==> src/rtl/uart_receiver.sv <==
// rtl/uart_receiver.sv - 8-bit UART receive stage with valid/ready holding register (optional even parity: UART_RX_PARITY_EN)
module uart_receiver #(
  parameter int CLK_FREQ   = 100000000,
  parameter int BAUD_RATE  = 9600,
  parameter int OVERSAMPLE = 16
) (
  input  logic       clk,
  input  logic       rst_n,
  input  logic       RxD,
  output logic [7:0] data,
  output logic       valid,
  input  logic       ready,
  output logic       frame_err,
  output logic       parity_err,
  output logic       overrun
);

  localparam int TICK_DIV = CLK_FREQ / (BAUD_RATE * OVERSAMPLE);
  localparam int DIV_W    = (TICK_DIV > 1) ? $clog2(TICK_DIV) : 1;
  localparam int OS_W     = $clog2(OVERSAMPLE);
  localparam logic [DIV_W-1:0] DIV_LAST = DIV_W'(TICK_DIV - 1);
  localparam logic [OS_W-1:0]  OS_LAST  = OS_W'(OVERSAMPLE - 1);
  localparam logic [OS_W-1:0]  OS_HALF  = OS_W'(OVERSAMPLE / 2 - 1);

  typedef enum logic [2:0] {
    IDLE,
    START,
    DATA,
`ifdef UART_RX_PARITY_EN
    PARITY,
`endif
    STOP,
    BREAK
  } state_t;

  state_t           state, next_state;
  logic             rx_sync1, rx, rx_prev;
  logic [DIV_W-1:0] div_cnt;
  logic [OS_W-1:0]  tick_cnt;
  logic [2:0]       bit_idx;
  logic [7:0]       shift;
  logic             deliver_q;
  logic             tick, bit_tick;
  logic             start_det, start_sample, data_sample, stop_sample;
  logic             par_bad;

  assign tick     = (div_cnt == DIV_LAST);
  assign bit_tick = tick && (tick_cnt == OS_LAST);

  // Two-flop synchronizer plus one delay flop for falling-edge detection
  always_ff @(posedge clk or negedge rst_n) begin
    if (!rst_n) begin
      rx_sync1 <= 1'b1;
      rx       <= 1'b1;
      rx_prev  <= 1'b1;
    end else begin
      rx_sync1 <= RxD;
      rx       <= rx_sync1;
      rx_prev  <= rx;
    end
  end

  // State register
  always_ff @(posedge clk or negedge rst_n) begin
    if (!rst_n) state <= IDLE;
    else        state <= next_state;
  end

  // Next-state logic and sample strobes; every sample falls at mid-bit
  always_comb begin
    next_state   = state;
    start_det    = 1'b0;
    start_sample = 1'b0;
    data_sample  = 1'b0;
    stop_sample  = 1'b0;
    case (state)
      IDLE: begin
        if (rx_prev && !rx) begin
          start_det  = 1'b1;
          next_state = START;
        end
      end
      START: begin
        if (tick && tick_cnt == OS_HALF) begin
          start_sample = 1'b1;
          next_state   = rx ? IDLE : DATA;
        end
      end
      DATA: begin
        if (bit_tick) begin
          data_sample = 1'b1;
`ifdef UART_RX_PARITY_EN
          if (bit_idx == 3'd7) next_state = PARITY;
`else
          if (bit_idx == 3'd7) next_state = STOP;
`endif
        end
      end
`ifdef UART_RX_PARITY_EN
      PARITY: begin
        if (bit_tick) next_state = STOP;
      end
`endif
      STOP: begin
        if (bit_tick) begin
          stop_sample = 1'b1;
          next_state  = rx ? IDLE : BREAK;
        end
      end
      BREAK: begin
        if (rx) next_state = IDLE;
      end
      default: next_state = IDLE;
    endcase
  end

  // Baud tick divider and per-bit tick counter, both realigned to the start edge
  always_ff @(posedge clk or negedge rst_n) begin
    if (!rst_n) begin
      div_cnt  <= '0;
      tick_cnt <= '0;
    end else begin
      if (start_det || tick) div_cnt <= '0;
      else                   div_cnt <= div_cnt + DIV_W'(1);
      if (start_det || start_sample) tick_cnt <= '0;
      else if (tick)                 tick_cnt <= (tick_cnt == OS_LAST) ? '0 : tick_cnt + OS_W'(1);
    end
  end

`ifdef UART_RX_PARITY_EN
  logic par_acc;

  // Running even-parity check over data bits, resolved when the parity bit is sampled
  always_ff @(posedge clk or negedge rst_n) begin
    if (!rst_n) begin
      par_acc <= 1'b0;
      par_bad <= 1'b0;
    end else if (start_sample) begin
      par_acc <= 1'b0;
      par_bad <= 1'b0;
    end else if (data_sample) begin
      par_acc <= par_acc ^ rx;
    end else if (state == PARITY && bit_tick) begin
      par_bad <= par_acc ^ rx;
    end
  end

  // Parity error only reported when the stop bit itself is good
  always_ff @(posedge clk or negedge rst_n) begin
    if (!rst_n) parity_err <= 1'b0;
    else        parity_err <= stop_sample && rx && par_bad;
  end
`else
  assign par_bad    = 1'b0;
  assign parity_err = 1'b0;
`endif

  // Shift register, bit index, frame error pulse and delivery request
  always_ff @(posedge clk or negedge rst_n) begin
    if (!rst_n) begin
      shift     <= '0;
      bit_idx   <= '0;
      frame_err <= 1'b0;
      deliver_q <= 1'b0;
    end else begin
      if (start_sample) bit_idx <= '0;
      if (data_sample) begin
        shift   <= {rx, shift[7:1]};
        bit_idx <= bit_idx + 3'd1;
      end
      frame_err <= stop_sample && !rx;
      deliver_q <= stop_sample && rx && !par_bad;
    end
  end

  // Holding register: deliver, handshake, and drop-with-overrun when still occupied
  always_ff @(posedge clk or negedge rst_n) begin
    if (!rst_n) begin
      data    <= '0;
      valid   <= 1'b0;
      overrun <= 1'b0;
    end else begin
      overrun <= 1'b0;
      if (deliver_q) begin
        if (!valid || ready) begin
          data  <= shift;
          valid <= 1'b1;
        end else begin
          overrun <= 1'b1;
        end
      end else if (valid && ready) begin
        valid <= 1'b0;
      end
    end
  end

endmodule

==> config.mk <==
export PLATFORM = ihp-sg13g2
export DESIGN_NAME = uart_receiver
export DESIGN_NICKNAME = d
export VERILOG_FILES = /design/src/rtl/uart_receiver.sv
export SDC_FILE = /design/constraint.sdc
export NUM_CORES = 1
export LEC_CHECK = 0
export BUFFER_PORTS_ARGS = -buffer_cell sg13g2_buf_2
export CORE_UTILIZATION = 58
export CTS_CLUSTER_DIAMETER = 30
export DETAILED_ROUTE_END_ITERATION = 6
export GPL_TIMING_DRIVEN = 0
export PLACE_DENSITY_LB_ADDON = 0.1
export REMOVE_ABC_BUFFERS = 1
export SYNTH_ARGS = -nofsm -noshare
export SYNTH_HDL_FRONTEND = slang
export SYNTH_SLANG_ARGS = --single-unit
==> constraint.sdc <==
create_clock -name clk -period 1.42 [get_ports clk]
set_input_delay 0.142 -clock clk [delete_from_list [all_inputs] [get_ports clk]]
set_output_delay 0.142 -clock clk [all_outputs]
set_load 0.02 [all_outputs]
==> out/qor.yml, run 1 <==
diodes: 0
die_y_um: 112
drt-metal2-wl_um: 2710
p_sw_w: 0.000425
drtAntennaViolNets: 0
post_drt_wl_per_cell_um: 23.2
maxSlewHeadroom_pct: 88.1
vias: 1191
finClkSkew_ns: 0.00521
grt_pass1_vias: 1293
rows: 19
min_period_ns: 1.27
die_width_um: 112
first_iter_violations: 69
drv_cap: 0
arrival_ns: 1.37
path_clk_slew_ns: 0.04
grt_pass1_wl_um: 8180
antenna_found_initial: 0
status: "finished clean"
numPortBuffers: 14
hold_viol_final: 0
synth_seq_cells: 43
power_density_mw_per_mm2: 666
internal-power_w: 0.00208
crit_path_start_kind: "register"
p_comb_share_pct: 6.7
initial_core_util_pct: 62.6
postLayoutSetupSlackWorst_ns: 0.147
synth.cell_area_mm2: 0.00343
seq_area_frac_synth_pct: 61.4
dp_hpwl_um: 3440
taps: 0
clockBufferDepth: 2
drive_gt1_share_pct: 14.9
hp-class: "in -> reg"
fin_nets: 202
rsz0062_at_grt: "no"
crit_fanout: 8
dp.cells: 185
io_pins: 16
clock-root-buffer: "buf_4"
postSynthCellCount: 166
switching_share_pct: 17.0
period_share_pct: 89.7
tightest_slew_ns: 0.298
layout_common_cells: "dfrbpq_1, nor2_1, mux2_1, buf_2, inv_1"
synth_flop_cell: "dfrbpq_1"
grt_max_degree: 9
synth.avg_cell_area_um2: 20.7
wl_metal3_um: 1910
wl_metal4_um: 36
die_area_mm2: 0.0125
grtUsageTotal_pct: 5.92
ctsHoldBuffers: 0
routed_via_density: 5.93
clkPwrFrac_pct: 20.2
place_ws_ns: 0.0699
maxSlewViolCount: 0
fin_cells: 201
fmax_ghz: 0.785
reg2reg_slack_ns: 0.15
tritoncts: "done"
clock-sinks: 43
end_kind: "register"
gp_congestion: 0.465
required_ns: 1.51
clk_latency_ns: 0.22
area_growth_pct: 9.58
ir_drop_mv: 5.09
ys_types: 26
drv_fanout: 0
drcViolationCount: 0
leakage_nw: 128
setup_viol: 0
fill_cells: 247
first_pass_iters: 4
gr-total-overflow: 0
cts_htree_levels: 3
core_area_mm2: 0.00548
seqPwrFrac_pct: 73.1
yosys_warnings: 1
numCtsBuffers: 9
post-route-util_pct: 68.6
power.total_w: 0.00250
layout_commonest_cell: "dfrbpq_1"
critical_path_class: "reg -> reg"
drt_wl_total_um: 4660
[cell usage after synthesis, types with 2 or more instances]
library cell | count | area, µm²
dfrbpq_1 | 43 | 2110
nor2_1 | 20 | 145
mux2_1 | 17 | 308
nand2_1 | 10 | 72.6
inv_1 | 9 | 49.0
xor2_1 | 9 | 131
nand4_1 | 8 | 87.1
nor2b_1 | 6 | 54.4
o21ai_1 | 6 | 54.4
a21oi_1 | 5 | 45.4
nand2b_1 | 5 | 45.4
nand3_1 | 5 | 45.4
xnor2_1 | 4 | 58.1
and2_1 | 3 | 27.2
buf_2 | 2 | 18.1
nor3_1 | 2 | 18.1
nor3_2 | 2 | 32.7
nor4_1 | 2 | 21.8
[power by group through the flow]
stage / sequential, W / clock [W] / combinational, W
after floorplan: 0.00183 / 0 / 0.000127
after global placement: 0.00184 / 0 / 0.000157
after detailed placement: 0.00185 / 0 / 0.000169
after CTS: 0.00183 / 0.000524 / 0.000170
after global routing: 0.00184 / 0.000587 / 0.000192
final: 0.00183 / 0.000506 / 0.000168
[sequential cells by signal (all words and copies together) (netlist names), 3 cells and up]
name	flops
div_cnt	10
data	8
shift	8
tick_cnt	4
bit_idx	3
state	3
[worst max-delay path, stage by stage (launching register included)]
cell	delay, ns
dfrbpq_1	0.21
nand2b_2	0.14
nor4_2	0.24
and2_1	0.25
nand4_1	0.22
a21oi_1	0.10
[timing repair]
item,4_1_cts,5_1_grt
setup buffers,0,2
setup endpoints to repair,0,15
gates resized for setup,0,1
[area by class of cell]
cell class	count	area (µm²)	area share, %
Multi-Input combinational cell	109	1230	32.7
Clock inverter	5	27.2	0.724
Tie cell	1	7.26	0.193
Sequential cell	43	2110	56.1
Inverter	9	49.0	1.30
Timing Repair Buffer	25	209	5.55
Clock buffer	9	131	3.48
[path summary, 6_finish.rpt]
kind / cells after the start / endpoint / from
max: 5 / state[2] / div_cnt[8]
min: 2 / rx_sync1 / RxD
max reg2reg: 5 / state[2] / div_cnt[8]
min reg2reg: 0 / rx / rx_sync1
max in group asynchronous: 3 / data[1] / rst_n
min in group asynchronous: 2 / state[1] / rst_n
[logic make-up (layout without fill, tap and decap cells)]
| group | after synthesis | in the layout | synth area share (%) |
|---|---|---|---|
| simple gates | 66 | 66 | 17.4 |
| flops | 43 | 43 | 61.4 |
| mux | 17 | 17 | 8.99 |
| compound gates | 13 | 13 | 3.60 |
| xor+xnor | 13 | 13 | 5.50 |
| buf+inv | 13 | 48 | 2.86 |
| other cells | 1 | 1 | 0.212 |
[metal layers]
| layer | up-vias | share of wire (%) | track usage, % |
|---|---|---|---|
| Metal1 | 659 | - | - |
| Metal2 | 526 | 58 | 16.0 |
| Metal3 | 6 | 41 | 8.64 |
| Metal4 | 0 | 0.77 | 0 |
| Metal5 | - | 0 | 0 |
[metrics by stage]
step / area [µm²] / setup TNS, ns / hold slack (ns)
after detailed placement: 3570 / 0 / 0.184
after CTS: 3730 / 0 / 0.0168
final: 3760 / 0 / 0.0272
after global routing: 3760 / 0 / 0.0101
after floorplan: 3380 / 0 / 0.184
after global placement: 3510 / -0.911 / 0.184
No activity file was read; power rests on OpenSTA's default activity.
==> inputs of run 2 (changes only) <==
- CORE_UTILIZATION: 58 -> 25
- PLACE_DENSITY: not set -> 0.38
- PLACE_DENSITY_LB_ADDON: 0.1 -> not set
==> run 2 against run 1 <==
Hold slack improved by 0.093 ns. Clock power rose by 1%. Clock-buffer cell count did not move. Power rose by 0.39%. Sequential share of layout area fell by 0.11 points. Critical path type unchanged. Register-to-register slack barely moved. Die area rose by 85%. Via count rose by 1.2%. Combinational power barely moved. Worst setup slack improved by 0.0089 ns. Core utilization fell by 40 points.
==> out/qor.yml, run 2 (same netlist as run 1, synthesis figures left out) <==
hold_ws_ns: 0.120  # +0.0928 ns
finClkSkew_ns: 0.00521  # +0.00000136 ns
layout_common_cells: "dfrbpq_1, nor2_1, mux2_1, inv_1, buf_2"
first_iter_violations: 63  # -8.7%
reg_top3: "div_cnt x10, data x8, shift x8"
min_path_cells: 3  # +1
fmax_ghz: 0.791  # +0.71%
critPathBufInv: 0  # unchanged
r2r_cells: 5  # unchanged
taps: 0  # unchanged
drcViolationCount: 0  # unchanged
cp_top_family: "simple AND/OR/NAND/NOR gates"
reg2reg_slack_ns: 0.16  # about the same
grt_pass1_vias: 1337  # +3.4%
startpoint: "tick_cnt[0]"
power_density_mw_per_mm2: 667  # +0.20%
io_pins: 16  # unchanged
diodes: 0  # unchanged
numCtsBuffers: 9  # unchanged
clockBufferDepth: 2  # unchanged
arrival_ns: 1.37  # about the same
power.total_w: 0.00251  # +0.39%
clock-root-buffer: "buf_4"
numPortBuffers: 14  # unchanged
top_register: "div_cnt"
status: "finished clean"
fin_nets: 202  # unchanged
gp_congestion: 0.465  # about the same
leakage_nw: 603  # +370%
antenna_found_initial: 0  # unchanged
ir_drop_mv: 3.77  # -26%
period_share_pct: 89.0  # -0.63 points
wl_metal4_um: 22  # -39%
r2r_end: "state[2]"
largest_reg_flops: 10  # unchanged
first_pass_iters: 4  # unchanged
crit_slowest_cell: "and2_1"
drv_cap: 0  # unchanged
rsz0062_at_grt: "no"
cp.depth: 5  # unchanged
drv_fanout: 0  # unchanged
dp_hpwl_um: 3750  # +9.0%
maxSlewViolCount: 0  # unchanged
hold_viol_final: 0  # unchanged
crit_fanout: 8  # unchanged
gr-total-overflow: 0  # unchanged
rows: 30  # +11
grtUsageTotal_pct: 3.19  # -2.7 points
vias: 1205  # +1.2%
place_area_mm2: 0.00357  # unchanged
hp-class: "in -> reg"
core_area_mm2: 0.0132  # +140%
area_growth_pct: 9.79
end_kind: "register"
cts_htree_levels: 3  # unchanged
highest_layer: "Metal4"
final_area_mm2: 0.00376  # +0.19%
post-route-util_pct: 28.5  # -40 points
initial_core_util_pct: 25.9  # -37 points
required_ns: 1.52  # about the same
drt-metal2-wl_um: 2720  # +0.29%
tightest_slew_ns: 0.301  # +0.00286 ns
cp_cell_sequence: "nand3_1 -> nor4_1 -> and2_1 -> nand4_1 -> a21oi_1"
drtAntennaViolNets: 0  # unchanged
layout_commonest_cell: "dfrbpq_1"
crit_path_start_kind: "register"
setup_viol: 0  # unchanged
post_drt_wl_per_cell_um: 25.1  # +8.1%
drive_gt1_share_pct: 14.4  # -0.50 points
drt_wl_total_um: 5040  # +8.1%
die_width_um: 152  # +36%
path_clk_slew_ns: 0.05  # about the same
grt_max_degree: 9  # unchanged
critical-path-max-stage-delay_ns: 0.24  # about the same
routed_via_density: 6.00  # +1.2%
min_period_ns: 1.26  # -0.00894 ns
clock-sinks: 43  # unchanged
clk_latency_ns: 0.22  # about the same
wl_metal3_um: 2300  # +20%
critical_path_class: "reg -> reg"
tritoncts: "done"
maxSlewHeadroom_pct: 88.0  # -0.11 points
rr_startpoint: "tick_cnt[0]"
die_y_um: 152  # +36%
die_area_mm2: 0.0231  # +85%
grt_pass1_wl_um: 8210  # +0.35%
worstSetupEndpoint: "state[2]"
-- run 2: changes by cell type in the layout (fill, tap and decap cells not counted), sizes merged --
cell and change:
buf -1, dlygate4sd3 +1
-- run 2: layout make-up --
type | count | area [µm²]
clock buffers | 9 | 131
clock inverters | 5 | 27.2
fillers | 897 | 9460
inverters | 9 | 49.0
multi-input cells | 109 | 1230
flip-flops and latches | 43 | 2110
tie cells | 1 | 7.26
repair buffers | 25 | 216
-- run 2: worst min-delay path by stage --
stage,startpoint,to
6_report,ready,overrun
5_1_grt,ready,overrun
3_5_place_dp,rx_sync1,rx
2_1_floorplan,rx_sync1,rx
4_1_cts,RxD,rx_sync1
3_3_place_gp,rx_sync1,rx
-- run 2: where the power goes --
part           switching (W)  internal (W)
clock network       0.000268      0.000243
registers          0.0000733       0.00175
logic              0.0000910     0.0000798
total               0.000433       0.00208
-- run 2: stage by stage --
step,setup slack (ns),TNS (ns),std cells
finish,0.156,0,201
global route,0.0156,0,201
CTS,0.0668,0,200
detailed placement,-0.0462,-0.208,185
global placement,-0.203,-1.93,176
floorplan,0.140,0,162
-- run 2: what timing repair did --
action                     4_1_cts  5_1_grt
pin swaps                        1        0
setup endpoints to repair        7        8
hold endpoints to repair         0        1
hold buffers                     0        1
setup buffers                    1        0
gates cloned                     0        0
resized for setup                0        1
-- run 2: worst register-to-register path, delay by kind of cell, from the launching register on --
kind	cells	stage delay (ns)
and+or+nand+nor	4	0.81
DFF	1	0.22
AOI/OAI and AO/OA	1	0.10
-- run 2: layer usage --
layer | vias to the layer above | global-route usage (%)
Metal1 | 663 | -
Metal2 | 533 | 7.70
Metal3 | 9 | 5.34
Metal4 | 0 | 0
Metal5 | - | 0
